===== config.mk =====
export PLATFORM = ihp-sg13g2
export DESIGN_NAME = irq_arbiter
export DESIGN_NICKNAME = d
export VERILOG_FILES = /design/src/rtl/irq_pkg.sv /design/src/rtl/rr_pick.sv /design/src/rtl/irq_arbiter.sv
export SDC_FILE = /design/constraint.sdc
export NUM_CORES = 1
export LEC_CHECK = 0
export ABC_AREA = 1
export BUFFER_PORTS_ARGS = -buffer_cell sg13g2_buf_4
export CORE_AREA = 24 24 87 90
export CTS_BUF_LIST = sg13g2_buf_16
export DETAILED_ROUTE_END_ITERATION = 10
export DIE_AREA = 0 0 111 114
export PLACE_DENSITY = 0.59
export SLEW_MARGIN = 30
export SYNTH_ARGS = -nofsm -noshare
export SYNTH_HDL_FRONTEND = slang
export SYNTH_SLANG_ARGS = --single-unit

===== constraint.sdc =====
create_clock -name clk -period 0.9 [get_ports clk]
set_input_delay 0 -clock clk [delete_from_list [all_inputs] [get_ports clk]]
set_output_delay 0 -clock clk [all_outputs]
set_load 0.02 [all_outputs]

===== src/rtl/irq_pkg.sv =====
`default_nettype none
// ============================================================================
// Module   : irq_pkg
// Purpose  : Shared types and constants for the interrupt arbiter slice.
//            irq_state_t        - arbiter FSM state encoding
//            IRQ_N_SRC_DEFAULT  - default number of interrupt sources
// Revision : 1.0 - initial release
// ============================================================================
package irq_pkg;

  typedef enum logic [1:0] {
    IDLE    = 2'd0,
    REQ     = 2'd1,
    SERVICE = 2'd2
  } irq_state_t;

  localparam int IRQ_N_SRC_DEFAULT = 4;

endpackage
`default_nettype wire


===== src/rtl/rr_pick.sv =====
`default_nettype none
// ============================================================================
// Module   : rr_pick
// Purpose  : Combinational round-robin picker. Returns the first set bit of
//            elig_i searched from rr_ptr_i upward, wrapping modulo N.
// Ports    : elig_i   [N]    candidate vector
//            rr_ptr_i [ID_W] search start position (must be < N)
//            pick_o   [ID_W] index of the selected candidate
//            valid_o         high when any candidate is set
// Revision : 1.0 - initial release
// ============================================================================
module rr_pick #(
  parameter int N    = 4,
  parameter int ID_W = $clog2(N)
) (
  input  logic [N-1:0]    elig_i,
  input  logic [ID_W-1:0] rr_ptr_i,
  output logic [ID_W-1:0] pick_o,
  output logic            valid_o
);

  int w_dist;
  int w_best_dist;

  // Each candidate is ranked by its circular distance from the pointer;
  // the smallest distance among set bits wins.
  always_comb begin
    valid_o     = 1'b0;
    pick_o      = '0;
    w_dist      = 0;
    w_best_dist = N;
    for (int j = 0; j < N; j++) begin
      w_dist = j - int'(rr_ptr_i);
      if (w_dist < 0) begin
        w_dist = w_dist + N;
      end
      if (elig_i[j] && (w_dist < w_best_dist)) begin
        w_best_dist = w_dist;
        pick_o      = ID_W'(j);
        valid_o     = 1'b1;
      end
    end
  end

endmodule
`default_nettype wire


===== src/rtl/irq_arbiter.sv =====
`default_nettype none
// ============================================================================
// Module   : irq_arbiter
// Purpose  : Collects level interrupt requests, arbitrates round-robin,
//            drives a registered ExtIRQ to the controller and follows the
//            ExcAck / ERet exception handshake. Issues a one-cycle one-hot
//            acknowledge to the serviced source.
// Ports    : clk        system clock
//            reset      asynchronous active-low reset
//            irq_req    [N_SRC] level requests
//            ExtIRQ     registered interrupt request to controller
//            ExcAck     exception taken by datapath
//            ERet       handler return
//            irq_ack    [N_SRC] one-cycle one-hot acknowledge
//            irq_id     [ID_W]  granted / in-service source id
//            busy       high while in REQ or SERVICE
// Option   : IRQ_ARBITER_MASK_EN adds mask_we, mask_wdata[N_SRC], mask[N_SRC]
//            (mask resets to all-ones; a set bit blocks arbitration only).
// Revision : 1.0 - initial release
// ============================================================================
module irq_arbiter
  import irq_pkg::*;
#(
  parameter int N_SRC = IRQ_N_SRC_DEFAULT,
  parameter int ID_W  = $clog2(N_SRC)
) (
  input  logic             clk,
  input  logic             reset,
  input  logic [N_SRC-1:0] irq_req,
  output logic             ExtIRQ,
  input  logic             ExcAck,
  input  logic             ERet,
  output logic [N_SRC-1:0] irq_ack,
  output logic [ID_W-1:0]  irq_id,
  output logic             busy
`ifdef IRQ_ARBITER_MASK_EN
  ,
  input  logic             mask_we,
  input  logic [N_SRC-1:0] mask_wdata,
  output logic [N_SRC-1:0] mask
`endif
);

  irq_state_t       state_q,   state_d;
  logic [N_SRC-1:0] pending_q, pending_d;
  logic [ID_W-1:0]  rr_ptr_q,  rr_ptr_d;
  logic [ID_W-1:0]  irq_id_q,  irq_id_d;
  logic             ext_q,     ext_d;
  logic [N_SRC-1:0] ack_q,     ack_d;

  logic [N_SRC-1:0] elig;
  logic [N_SRC-1:0] clr;
  logic [N_SRC-1:0] id_onehot;
  logic [ID_W-1:0]  pick;
  logic             pick_valid;

`ifdef IRQ_ARBITER_MASK_EN
  logic [N_SRC-1:0] mask_q;

  // The mask only gates entry into arbitration, so rewriting it while a
  // grant is outstanding leaves that grant untouched.
  always_ff @(posedge clk or negedge reset) begin
    if (!reset) begin
      mask_q <= '1;
    end else if (mask_we) begin
      mask_q <= mask_wdata;
    end
  end

  assign mask = mask_q;
  assign elig = pending_q & ~mask_q;
`else
  assign elig = pending_q;
`endif

  rr_pick #(
    .N    (N_SRC),
    .ID_W (ID_W)
  ) u_rr_pick (
    .elig_i   (elig),
    .rr_ptr_i (rr_ptr_q),
    .pick_o   (pick),
    .valid_o  (pick_valid)
  );

  assign id_onehot = {{(N_SRC-1){1'b0}}, 1'b1} << irq_id_q;

  always_comb begin
    state_d  = state_q;
    irq_id_d = irq_id_q;
    ext_d    = ext_q;
    ack_d    = '0;
    rr_ptr_d = rr_ptr_q;
    clr      = '0;
    case (state_q)
      IDLE: begin
        // Arbitration uses the registered pending vector, so a request
        // arriving alongside a decision waits for the next one.
        if (pick_valid) begin
          irq_id_d = pick;
          ext_d    = 1'b1;
          state_d  = REQ;
        end
      end
      REQ: begin
        // ExcAck has priority; ERet is meaningless before the exception.
        if (ExcAck) begin
          ext_d   = 1'b0;
          ack_d   = id_onehot;
          clr     = id_onehot;
          state_d = SERVICE;
        end
      end
      SERVICE: begin
        if (ERet) begin
          rr_ptr_d = (irq_id_q == ID_W'(N_SRC - 1)) ? '0 : irq_id_q + 1'b1;
          state_d  = IDLE;
        end
      end
      default: begin
        state_d = IDLE;
        ext_d   = 1'b0;
      end
    endcase
    // Clear beats a simultaneous set; a held request re-arms next cycle.
    pending_d = (pending_q | irq_req) & ~clr;
  end

  always_ff @(posedge clk or negedge reset) begin
    if (!reset) begin
      state_q   <= IDLE;
      pending_q <= '0;
      rr_ptr_q  <= '0;
      irq_id_q  <= '0;
      ext_q     <= 1'b0;
      ack_q     <= '0;
    end else begin
      state_q   <= state_d;
      pending_q <= pending_d;
      rr_ptr_q  <= rr_ptr_d;
      irq_id_q  <= irq_id_d;
      ext_q     <= ext_d;
      ack_q     <= ack_d;
    end
  end

  assign ExtIRQ  = ext_q;
  assign irq_ack = ack_q;
  assign irq_id  = irq_id_q;
  assign busy    = (state_q != IDLE);

endmodule
`default_nettype wire


* Word-level counts from Yosys, hierarchy flattened
Index checks and enable logic that the tools add are counted.
** Storage, ports and cells
- Input port bits :: 8
- Logic and storage cells :: 68
- Flip-flop bits (word level) :: 15
- Output and inout port bits :: 8
** Operators by class
- Magnitude comparators :: 8
- Muxes and demuxes :: 24
- Bitwise gates (word level) :: 4
- Eq/ne operators :: 6
- Shift-type cells :: 1
- Add/sub/neg operators :: 9
- Reductions and logical operators :: 10
** Operator list (count)
- 32-bit 2-to-1 mux :: 7
- 32-bit by 4-bit adder with 32-bit output (second input constant) :: 4
- 32-bit by 1-bit less-than comparator with 1-bit output (second input constant) :: 4
- 32-bit less-than comparator :: 3
- 32-bit by 4-bit less-than comparator with 1-bit output (second input constant) :: 1
- 2-bit 2-to-1 mux :: 6
- 4-bit 2-to-1 mux :: 2
- 1-bit 2-to-1 mux :: 7
- 2-bit inequality test (second input constant) :: 3
- 2-bit case mux with 3 select lines :: 1
- 3-bit AND reduction :: 2
- 1-bit by 2-bit subtractor with 3-bit output (first input constant) :: 2
- 2-bit by 2-bit subtractor with 3-bit output (first input constant) :: 2
- 4-bit bitwise AND :: 1
- 2-bit equality test (second input constant) :: 2
- 1-bit logical AND :: 4
- 4-bit NOT :: 1
- 4-bit bitwise OR :: 1
- 2-bit AND reduction :: 2
- 1-bit by 2-bit << shifter with 4-bit output (first input constant) :: 1
- 1-bit case mux with 3 select lines :: 1
- 2-bit by 1-bit adder with 2-bit output (second input constant) :: 1
- 2-bit by 1-bit equality test with 1-bit output (second input constant) :: 1
- 2-bit logical NOT :: 1
- other kinds (2) :: 2

* Logic depth before layout (Yosys ltp)
Gate-level depths: netlist of run 1.
- Depth in word-level cells :: 17
- Mapped depth :: 13
- Mapped depth without buffers :: 13

* By module
A second synthesis of run 1 with hierarchy kept.
** Second synthesis, totals
- Cell total of the unflattened synthesis :: 84
- Area total of the unflattened synthesis :: 1313.6 um^2
** Modules (own cells, without submodules)
- irq_arbiter :: sequential area each 734.8 um^2, instances 1, area each 1070.5 um^2, cells each 57
- rr_pick :: sequential area each 0.0 um^2, instances 1, area each 243.1 um^2, cells each 27

* Worst setup path after synthesis of run 1
Ideal clock, no wire load.
- Kind :: register -> register
- From :: reg rr_ptr_q[0]
- To :: reg irq_id_q[1] (netlist: irq_id[1])
- Setup time :: 0.121 ns
- Path buffers :: 0
- Slack :: 0.023 ns
- Cell stages (with the launch flop) :: 13
- Arrival time :: 0.756 ns
- Clock period less this slack :: 0.877 ns
- Data required time :: 0.779 ns
- Cell sequence :: dfrbpq_1 nand2_2 nand2_2 nand2_2 nand2_2 nand2_2 nand2_1 nand2_2 nand2_1 nand2_2 nand2_2 nand2_2 a21oi_2
** Between the ends
- Cells in the longest elaborated chain, start to end :: 16
- Elaborated cells on any way between the ends :: 34
- Those cells by class :: 8 x add/sub; 8 x order compare; 13 x mux; 5 x reduce/logical
** RTL lines
- start, declared :: line irq_arbiter.sv:46 : logic [ID_W-1:0] rr_ptr_q, rr_ptr_d;
- start signal, assigned :: line irq_arbiter.sv:140 : rr_ptr_q <= rr_ptr_d;
- 1-bit by 2-bit subtractor with 3-bit output :: line rr_pick.sv:33 : w_dist = j - int'(rr_ptr_i);
- 32-bit by 4-bit adder with 32-bit output / 32-bit by 1-bit less-than comparator with 1-bit output (equally long branches) :: line rr_pick.sv:35, rr_pick.sv:34
- 32-bit 2-to-1 mux :: line rr_pick.sv:34 : if (w_dist < 0) begin
- 32-bit by 4-bit less-than comparator with 1-bit output :: line rr_pick.sv:37 : if (elig_i[j] && (w_dist < w_best_dist)) begin
- 1-bit logical AND :: line rr_pick.sv:37
- 32-bit 2-to-1 mux :: line rr_pick.sv:37
- 32-bit less-than comparator :: line rr_pick.sv:37
- 1-bit logical AND :: line rr_pick.sv:37
- 32-bit 2-to-1 mux :: line rr_pick.sv:37
- 32-bit less-than comparator :: line rr_pick.sv:37
- 1-bit logical AND :: line rr_pick.sv:37
- 32-bit 2-to-1 mux :: line rr_pick.sv:37
- 32-bit less-than comparator :: line rr_pick.sv:37
- 1-bit logical AND :: line rr_pick.sv:37
- 1-bit 2-to-1 mux :: line rr_pick.sv:37
- 2-bit AND reduction (no line)
- end signal, assigned :: line irq_arbiter.sv:141 : irq_id_q <= irq_id_d;
- end, declared :: line irq_arbiter.sv:47 : logic [ID_W-1:0] irq_id_q, irq_id_d;
Parallel ways exist; a longest one is shown, timed or not.
A chain may end at the register's enable or synchronous reset.

* Worst setup path after layout of run 1
- From :: reg rr_ptr_q[1]
- To :: reg irq_id_q[0] (netlist: irq_id[0])
The elaborated chain is that of the path after synthesis.

==> results of run 1 <==
==> sequential cells by signal (all words and copies together), names as in the netlist <==
| name | cells |
|---|---|
| elig | 4 |
| rr_ptr_q | 2 |
| irq_id | 2 |
| ExtIRQ | 1 |
| state_q | 2 |
| irq_ack | 4 |
==> repair_timing <==
item / CTS / global route
setup endpoints to repair: 3 / 3
pin swaps: 1 / 0
gates resized for setup: 7 / 4
setup buffers: 1 / 1
==> worst max-delay path: cells and delay by family (launching register included) <==
family | cells | cell delay, ns
buf+inv | 2 | 0.07
flops | 1 | 0.19
simple gates | 11 | 0.56
==> through the flow <==
step                setup TNS [ns]  instance area (µm²)
floorplan                        0                 1341
global placement          -0.06759                 1689
detailed placement        -0.08431                 1689
CTS                       -0.08556                 1952
global route               -0.2161                 1972
finish                    -0.09928                 1972
==> power by group <==
part           internal, mW  switching [mW]
clock network         0.810           0.253
logic                 0.553           0.641
registers              1.24           0.141
total                  2.60            1.03
==> kinds of logic after synthesis <==
family / count (synthesis) / synth area share, %
simple gates: 44 / 28.69
compound gates: 13 / 9.605
flops: 15 / 54.81
buf+inv: 16 / 6.901
==> area by class of cell <==
| cell class | count | share of cell area, % |
|---|---|---|
| clock buffer | 5 | 11.50 |
| clock inverter | 1 | 0.2760 |
| inverter | 16 | 4.876 |
| multi-input combinational | 57 | 27.41 |
| sequential | 15 | 37.53 |
| timing repair buffer | 35 | 18.40 |
==> cells in the mapped netlist <==
| library cell | instances |
|---|---|
| inv_4 | 1 |
| nor3_1 | 4 |
| inv_1 | 15 |
| nor2b_1 | 3 |
| nor2_1 | 12 |
| o21ai_1 | 6 |
| dfrbpq_1 | 15 |
| nor2b_2 | 2 |
| nand2_1 | 11 |
| nand2_2 | 9 |
| a21oi_2 | 1 |
| nand3b_1 | 1 |
| and2_1 | 1 |
| a21o_1 | 1 |
| a21oi_1 | 4 |
| nand3_1 | 1 |
| a22oi_1 | 1 |
==> worst min-delay path by stage <==
stage,start,end,slack [ns],depth (start not counted)
final,ERet,state_q[1],0.03,2
after global routing,ERet,state_q[1],0.03,2
after CTS,ERet,state_q[1],0.03,2
after detailed placement,ERet,state_q[1],0.17,2
after global placement,ERet,state_q[1],0.16,2
after floorplan,ERet,state_q[1],0.08,1
==> layer usage <==
metal | part of all wire, % | GRT usage (%) | up-vias | wire length [µm]
Metal1 | - | - | 370 | -
Metal2 | 52 | 7.983 | 285 | 1408
Metal4 | 1.8 | 0 | 0 | 49
Metal3 | 46 | 5.058 | 12 | 1229
Metal5 | 0 | 0 | - | 0
==> flow_metrics.py, run 1 <==
metrics = {
    "outcome": {
        "run_status": "finished with violations",
        "violations": "setup timing",
    },
    "timing": {
        "layout_min_cycle_time_ns": 0.9500,
        "slew_viol_final": 0,
        "relSlewSlack_pct": 93.08,
        "max_slew.worst_pin.slew_ns": 0.1734,
        "fin_skew_ns": 0.0006561,
        "finalCritPeriodShare_pct": 105.6,
        "timing.fmax_mhz": 1053,
        "timing.final.ws_setup_ns": -0.05000,
        "fanout_violations": 0,
        "whs_ns": 0.02978,
        "setup_viol": 2,
        "grt_setup_unrepaired": "true",
        "hold_viol_final": 0,
    },
    "floorplan": {
        "ios": 16,
        "rows": 16,
        "initial_core_util_pct": 35.26,
        "num_tap_cells": 0,
        "die_x_um": 111,
        "die_area_um2": 12650,
        "core_um2": 3803,
        "fp.dieH_um": 114,
    },
    "worst_setup_path": {
        "worstSetupEndpointType": "flip-flop",
        "crit_fanout": 4,
        "worstPathCellList": "inv_4 > nand2_2 > nand2_2 > nand2_2 > nand2_2 > nand2_2 > inv_2 > nand2_1 > nand2_2 > nand2_2 > nand2_2 > nand3_1 > nand2_1",
        "critPathCapture": "irq_id[0]",
        "r2r-start": "rr_ptr_q[1]",
        "r2r_slack_ns": -0.05,
        "arrival_ns": 0.96,
        "cp_slowest_cell": "dfrbpq_2",
        "critPathMostFrequentCell": "nand2_2",
        "start_kind": "flip-flop",
        "crit_start": "rr_ptr_q[1]",
        "reg2reg_to": "irq_id[0]",
        "crit_type": "flip-flop to flip-flop",
        "required_ns": 0.91,
        "crit_path_max_incr_delay_ns": 0.19,
        "ff2ff_path_depth": 13,
    },
    "detailed_routing": {
        "drc": 0,
        "drtAntennaViolNets": 0,
        "num_vias": 667,
        "drt_iter0_markers": 37,
        "drt-pass1-iter-count": 4,
        "routed_wl_um": 2687,
        "wl_per_cell_um": 20.83,
        "viasPerCell": 5.171,
    },
    "layout": {
        "nNetsFinal": 138,
        "multiInputGateArea_um2": 540.7,
        "fin_util_pct": 51.86,
        "final_common_cell": "buf_1",
        "antennaDiodeCount": 0,
        "drive_gt1_share_pct": 34.11,
        "fill_cells": 229,
        "fin_cells": 129,
        "final_cell_mix": "buf_1 (20), buf_4 (15), inv_1 (14)",
        "seqCellArea_um2": 740.3,
        "syn2layout_area_growth_pct": 47.09,
    },
    "placed_design": {
        "dp_slack_ns": -0.04462,
        "io_buffer_count": 15,
        "gp_congestion": 0.4947,
        "dp.final_hpwl_um": 2105,
        "dp.cells": 121,
    },
    "clocking": {
        "clk_path_buf_depth": 2,
        "tritoncts": "done",
        "cts.sinks": 15,
        "ctsHoldBuffers": 0,
        "cts-htree-levels": 2,
        "cts_root_buf": "buf_16",
        "clkTransAtPathRegs_ns": 0.02,
        "clock_latency_ns": 0.13,
        "cts_buffers": 5,
    },
    "synthesis": {
        "syn_inst": 88,
        "ys_ff_latch": 15,
        "synth_cell_type_count": 17,
        "yosysTopAreaCell": "dfrbpq_1",
        "yosysWarnings": 1,
        "ys_seq_area_share_pct": 54.81,
        "synth.area.top_cells": "dfrbpq_1 (55%), nand2_2 (7.3%), nor2_1 (6.5%), inv_1 (6.1%), nand2_1 (6.0%)",
        "avgSynthCellArea_um2": 15.24,
        "syn_nets": 96,
        "synth_area_um2": 1341,
        "synth_top_area_share_pct": 54.81,
    },
    "pwr": {
        "cellPowerDensity_nw_per_um2": 1844,
        "peakVddDrop_mv": 29.15,
        "leakagePower_nw": 128.4,
        "power.total_mw": 3.637,
    },
    "global_route": {
        "first_global_vias": 696,
        "grt_max_degree": 7,
        "grtUsageTotal_pct": 3.164,
        "grt.overflow.total": 0,
        "antenna_found_initial": 0,
        "grt_pass1_wl_um": 4168,
    },
    "flow_run": {
        "cap_violations": 0,
    },
    "worst_hold_path": {
        "hp-class": "primary input to flip-flop",
    },
}
(Power assumes the default switching activity.)
==> run 2, diff against run 1 <==
--- a/config.mk
+++ b/config.mk
@@ -11,7 +11,10 @@
 export CTS_BUF_LIST = sg13g2_buf_16
 export DETAILED_ROUTE_END_ITERATION = 10
 export DIE_AREA = 0 0 111 114
+export GPL_TIMING_DRIVEN = 1
+export MAX_ROUTING_LAYER = Metal4
 export PLACE_DENSITY = 0.59
+export SETUP_SLACK_MARGIN = 0.2
 export SLEW_MARGIN = 30
 export SYNTH_ARGS = -nofsm -noshare
 export SYNTH_HDL_FRONTEND = slang
==> run 2 against run 1 <==
Effect of this change:
- the flow still finishes with violations (setup timing)
- setup slack worse by 0.0094 ns
- routed wire length down 2.6%
- design area up 1.3%
- sequential cell count unchanged
- global-route usage up 1.3 points
- total power up 1.9%
- critical path type unchanged
- critical path depth unchanged
- core utilization up 0.67 points
- via count down 3.9%
- die area unchanged
==> flow_metrics.py, run 2 (same netlist as run 1, synthesis figures left out) <==
metrics = {
    "placed_design": {
        "gp_congestion": 0.6185,
        "place_area_um2": 1655,
        "io_buffer_count": 15,
        "dp.final_hpwl_um": 2058,
    },
    "clocking": {
        "clock_latency_ns": 0.13,
        "clk_path_buf_depth": 2,
        "ctsHoldBuffers": 0,
        "cts_buffers": 5,
        "cts_root_buf": "buf_16",
        "cts.sinks": 15,
        "clkTransAtPathRegs_ns": 0.02,
        "tritoncts": "done",
        "cts-htree-levels": 2,
    },
    "worst_setup_path": {
        "required_ns": 0.91,
        "r2r_slack_ns": -0.06,
        "crit_start": "rr_ptr_q[1]",
        "start_kind": "flip-flop",
        "critPathCapture": "irq_id[1]",
        "crit_path_max_incr_delay_ns": 0.19,
        "cp_slowest_cell": "dfrbpq_2",
        "critPathMostFrequentCell": "nand2_2",
        "worstSetupEndpointType": "flip-flop",
        "crit_type": "flip-flop to flip-flop",
        "ff2ff_path_depth": 13,
        "cp.depth": 13,
        "crit_family": "simple AND/OR/NAND/NOR gates",
        "crit_fanout": 4,
        "worstPathCellList": "inv_4 > nand2_2 > nand2_2 > nand2_2 > nand2_2 > nand2_2 > nand2_2 > nand2_2 > nand2_2 > nand2_2 > nand2_2 > nand2_2 > a21oi_2",
        "critPathBufInv": 1,
        "r2r-start": "rr_ptr_q[1]",
        "reg2reg_to": "irq_id[1]",
        "arrival_ns": 0.97,
    },
    "outcome": {
        "run_status": "finished with violations",
        "violations": "setup timing",
    },
    "detailed_routing": {
        "num_vias": 641,
        "drt_iter0_markers": 38,
        "drc": 0,
        "viasPerCell": 5.169,
        "routed_wl_um": 2616,
        "wl_per_cell_um": 21.10,
        "drt-pass1-iter-count": 4,
        "drtAntennaViolNets": 0,
    },
    "timing": {
        "setup_tns_ns": -0.1139,
        "fin_skew_ns": 0.0008568,
        "fanout_violations": 0,
        "timing.final.ws_setup_ns": -0.05939,
        "layout_min_cycle_time_ns": 0.9594,
        "slew_viol_final": 0,
        "grt_setup_unrepaired": "true",
        "hold_viol_final": 0,
        "timing.fmax_mhz": 1042,
        "relSlewSlack_pct": 91.92,
        "setup_viol": 2,
        "finalCritPeriodShare_pct": 106.6,
        "max_slew.worst_pin.slew_ns": 0.2026,
    },
    "global_route": {
        "first_global_vias": 698,
        "antenna_found_initial": 0,
        "grt_pass1_wl_um": 4197,
        "grt.overflow.total": 0,
        "grtUsageTotal_pct": 4.423,
        "grt_max_degree": 8,
    },
    "worst_hold_path": {
        "hp-class": "primary input to flip-flop",
        "holdCritStartpoint": "ERet",
    },
    "floorplan": {
        "fp.dieH_um": 114,
        "ios": 16,
        "num_tap_cells": 0,
        "initial_core_util_pct": 35.26,
        "rows": 16,
        "die_area_um2": 12650,
        "core_um2": 3803,
        "die_x_um": 111,
    },
    "layout": {
        "nNetsFinal": 133,
        "final_cell_mix": "nand2_2 (17), buf_4 (15), buf_1 (14)",
        "final_common_cell": "nand2_2",
        "antennaDiodeCount": 0,
        "fill_cells": 219,
        "drive_gt1_share_pct": 48.39,
        "syn2layout_area_growth_pct": 48.98,
        "fin_area_um2": 1998,
    },
    "pwr": {
        "cellPowerDensity_nw_per_um2": 1855,
        "power.total_mw": 3.705,
        "leakagePower_nw": 129.1,
        "peakVddDrop_mv": 15.56,
    },
    "flow_run": {
        "cap_violations": 0,
    },
}
-- run 2: cell count changes in the layout (fill, tap and decap cells not counted), sizes merged --
cell	previous run	this run
buf	40	35
-- run 2: worst min path at each step --
stage	to	cells past startpoint
global placement	state_q[1]	2
floorplan	state_q[1]	1
detailed placement	state_q[1]	2
global route	state_q[1]	2
CTS	state_q[1]	2
finish	state_q[1]	2
-- run 2: worst register-to-register path: cells and delay by family, from the launching register on --
family / cells / stage delay, ns
AO/OA/AOI/OAI: 1 / 0.06
flip-flops: 1 / 0.19
buffers and inverters: 1 / 0.03
AND/OR/NAND/NOR: 11 / 0.55
-- run 2: repair_timing --
| action | in CTS | in global routing |
|---|---|---|
| setup buffers | 1 | 1 |
| gates cloned | 0 | 0 |
| setup endpoints to repair | 11 | 13 |
| gates resized for setup | 14 | 13 |
| pin swaps | 1 | 3 |
-- run 2: metrics by stage --
| step | cells | util (%) | worst slack [ns] | hold slack, ns |
|---|---|---|---|---|
| finish | 124 | 52.53 | -0.05939 | 0.02259 |
| global route | 124 | 52.53 | -0.1360 | 0.02229 |
| CTS | 123 | 51.24 | -0.05122 | 0.01949 |
| detailed placement | 116 | 43.51 | -0.05481 | 0.1709 |
| global placement | 116 | 43.51 | -0.02132 | 0.1581 |
| floorplan | 88 | - | 0.02657 | 0.08173 |
-- run 2: layer usage --
layer | vias to the layer above | track usage, % | wire, µm
Metal4 | 0 | 0 | 40
Metal5 | - | - | 0
Metal3 | 11 | 5.172 | 1254
Metal2 | 270 | 7.829 | 1321
Metal1 | 360 | - | -
-- run 2: cell type report --
cell class | count | area (µm²) | share of cell area, %
Sequential cell | 15 | 745.7 | 37.33
Timing Repair Buffer | 30 | 328.4 | 16.44
Multi-Input combinational cell | 57 | 589.7 | 29.52
Clock buffer | 5 | 226.8 | 11.35
Clock inverter | 1 | 5.443 | 0.2725
Inverter | 16 | 101.6 | 5.086
-- run 2: power breakdown --
| group | internal [mW] | total (mW) | switching (mW) |
|---|---|---|---|
| Combinational | 0.566 | 1.24 | 0.674 |
| Sequential | 1.25 | 1.41 | 0.154 |
| Clock | 0.810 | 1.06 | 0.248 |
| Total | 2.63 | 3.70 | 1.08 |
==> run 3, diff against run 2 <==
--- a/config.mk
+++ b/config.mk
@@ -7,13 +7,15 @@
 export LEC_CHECK = 0
 export ABC_AREA = 1
 export BUFFER_PORTS_ARGS = -buffer_cell sg13g2_buf_4
-export CORE_AREA = 24 24 87 90
+export CELL_PAD_IN_SITES_DETAIL_PLACEMENT = 1
+export CELL_PAD_IN_SITES_GLOBAL_PLACEMENT = 2
+export CORE_MARGIN = 24
+export CORE_UTILIZATION = 31
 export CTS_BUF_LIST = sg13g2_buf_16
 export DETAILED_ROUTE_END_ITERATION = 10
-export DIE_AREA = 0 0 111 114
 export GPL_TIMING_DRIVEN = 1
 export MAX_ROUTING_LAYER = Metal4
-export PLACE_DENSITY = 0.59
+export PLACE_DENSITY = 0.78
 export SETUP_SLACK_MARGIN = 0.2
 export SLEW_MARGIN = 30
 export SYNTH_ARGS = -nofsm -noshare
==> run 3 against run 2 <==
Effect of this change:
- the flow still finishes with violations (setup timing)
- core utilization is 1.2 points lower
- first-iteration DRC count is 2.6% lower
- global-route usage is 0.62 points higher
- largest power group unchanged
- setup slack worse by 0.050 ns
- die area is 2.3% higher
- non-clock buffer count is 6 higher
- critical path depth stayed put
- clock skew hardly changed
- register-to-register slack worse by 0.05 ns
- fmax is 4.9% lower
- combinational power is 5% higher
==> flow_metrics.py, run 3 (same netlist as run 1, synthesis figures left out) <==
metrics = {
    "outcome": {
        "run_status": "finished with violations",
        "violations": "setup timing",
    },
    "placed_design": {
        "dp.cells": 118,
        "io_buffer_count": 15,
        "dp_slack_ns": -0.07468,
        "dp.final_hpwl_um": 2285,
        "gp_congestion": 0.5669,
    },
    "floorplan": {
        "fp.dieH_um": 113.8,
        "die_x_um": 113.8,
        "ios": 16,
        "rows": 16,
        "initial_core_util_pct": 33.71,
        "die_area_um2": 12940,
        "core_um2": 3977,
        "num_tap_cells": 0,
    },
    "flow_run": {
        "cap_violations": 0,
    },
    "clocking": {
        "tritoncts": "done",
        "clock_latency_ns": 0.13,
        "cts_buffers": 5,
        "cts_root_buf": "buf_16",
        "cts-htree-levels": 2,
        "clk_path_buf_depth": 2,
        "ctsHoldBuffers": 0,
        "clkTransAtPathRegs_ns": 0.02,
        "cts.sinks": 15,
    },
    "detailed_routing": {
        "drc": 0,
        "drtAntennaViolNets": 0,
        "viasPerCell": 5.215,
        "wl_per_cell_um": 23.09,
        "drt_iter0_markers": 37,
        "num_vias": 678,
        "drt-pass1-iter-count": 4,
        "routed_wl_um": 3002,
    },
    "global_route": {
        "grt_pass1_wl_um": 4744,
        "grt.overflow.total": 0,
        "first_global_vias": 754,
        "grtUsageTotal_pct": 5.038,
        "grt_max_degree": 8,
        "antenna_found_initial": 0,
    },
    "layout": {
        "drive_gt1_share_pct": 46.92,
        "final_cell_mix": "buf_1 (20), nand2_2 (17), buf_4 (15)",
        "final_common_cell": "buf_1",
        "antennaDiodeCount": 0,
        "nNetsFinal": 139,
        "syn2layout_area_growth_pct": 52.37,
        "fin_util_pct": 51.37,
        "fin_cells": 130,
    },
    "timing": {
        "finalCritPeriodShare_pct": 112.1,
        "max_slew.worst_pin.slew_ns": 0.2103,
        "layout_min_cycle_time_ns": 1.009,
        "relSlewSlack_pct": 91.61,
        "fanout_violations": 0,
        "fin_skew_ns": 0.001149,
        "setup_viol": 2,
        "timing.final.ws_setup_ns": -0.1089,
        "whs_ns": 0.02725,
        "timing.fmax_mhz": 991.2,
        "hold_viol_final": 0,
        "slew_viol_final": 0,
        "grt_setup_unrepaired": "true",
    },
    "worst_hold_path": {
        "hp-class": "primary input to flip-flop",
    },
    "worst_setup_path": {
        "crit_type": "flip-flop to flip-flop",
        "start_kind": "flip-flop",
        "arrival_ns": 1.02,
        "worstSetupEndpointType": "flip-flop",
        "crit_fanout": 4,
        "required_ns": 0.91,
    },
    "pwr": {
        "peakVddDrop_mv": 15.77,
        "leakagePower_nw": 125.5,
        "cellPowerDensity_nw_per_um2": 1841,
    },
}
[run 3: changes by cell type in the layout (fill, tap and decap cells not counted)]
cell / previous run / this run
nor2b_2: 5 / 4
inv_2: 2 / 3
inv_1: 13 / 12
buf_1: 14 / 20
nor2b_1: 0 / 1
nor2_1: 10 / 9
nor2_2: 2 / 3
[run 3: cell type report]
| class | instances | area, µm² |
|---|---|---|
| clock buffers | 5 | 226.8 |
| clock inverters | 1 | 5.443 |
| fillers | 271 | 1934 |
| inverters | 16 | 103.4 |
| multi-input cells | 57 | 589.7 |
| flip-flops and latches | 15 | 745.7 |
| repair buffers | 36 | 372.0 |
[run 3: timing repair]
item	CTS	global route
resized for setup	14	14
pin swaps	5	4
setup buffers	3	3
setup endpoints to repair	14	16
[run 3: worst paths after layout]
check / start / cells after the start / slack (ns) / end
worst max-delay path: rr_ptr_q[1] / 13 / -0.11 / irq_id[0]
worst min-delay path: ERet / 2 / 0.03 / state_q[1]
worst max register to register: rr_ptr_q[1] / 13 / -0.11 / irq_id[0]
worst min register to register: elig[3] / 2 / 0.32 / irq_id[1]
max in group asynchronous: reset / 2 / 0.57 / irq_ack[0]
min in group asynchronous: reset / 1 / 0.06 / elig[3]
[run 3: stage by stage]
| step | cell area, µm² | setup TNS, ns | total power [mW] |
|---|---|---|---|
| finish | 2043 | -0.2016 | 3.761 |
| global route | 2043 | -0.4305 | 3.997 |
| floorplan | 1343 | 0 | 2.040 |
| CTS | 1978 | -0.1369 | 3.663 |
| detailed placement | 1669 | -0.1278 | 2.494 |
| global placement | 1669 | -0.05932 | 2.454 |
[run 3: report_power, final]
group          switching, mW  total (mW)  internal, mW
Clock                  0.242        1.05         0.809
Sequential             0.157        1.41          1.25
Combinational          0.711        1.30         0.588
Total                   1.11        3.76          2.65
[run 3: worst max-delay path, cell delays in order (launching register included)]
cell and delay, ns:
dfrbpq_2 0.19, inv_4 0.03, nand2_2 0.05, nand2_2 0.05, nand2_2 0.04, nand2_2 0.04, nand2_2 0.05, buf_1 0.08
nand2_1 0.07, nand2_2 0.05, nand2_2 0.06, nand2_2 0.05, nand3_1 0.08, nand2_1 0.04
[run 3: routing by layer]
| metal | vias to the layer above | wire length [µm] | part of all wire (%) | GRT usage [%] |
|---|---|---|---|---|
| Metal1 | 371 | - | - | - |
| Metal2 | 301 | 1822 | 61 | 9.590 |
| Metal3 | 6 | 1168 | 39 | 5.408 |
| Metal4 | 0 | 11 | 0.37 | 0 |
| Metal5 | - | 0 | 0 | - |
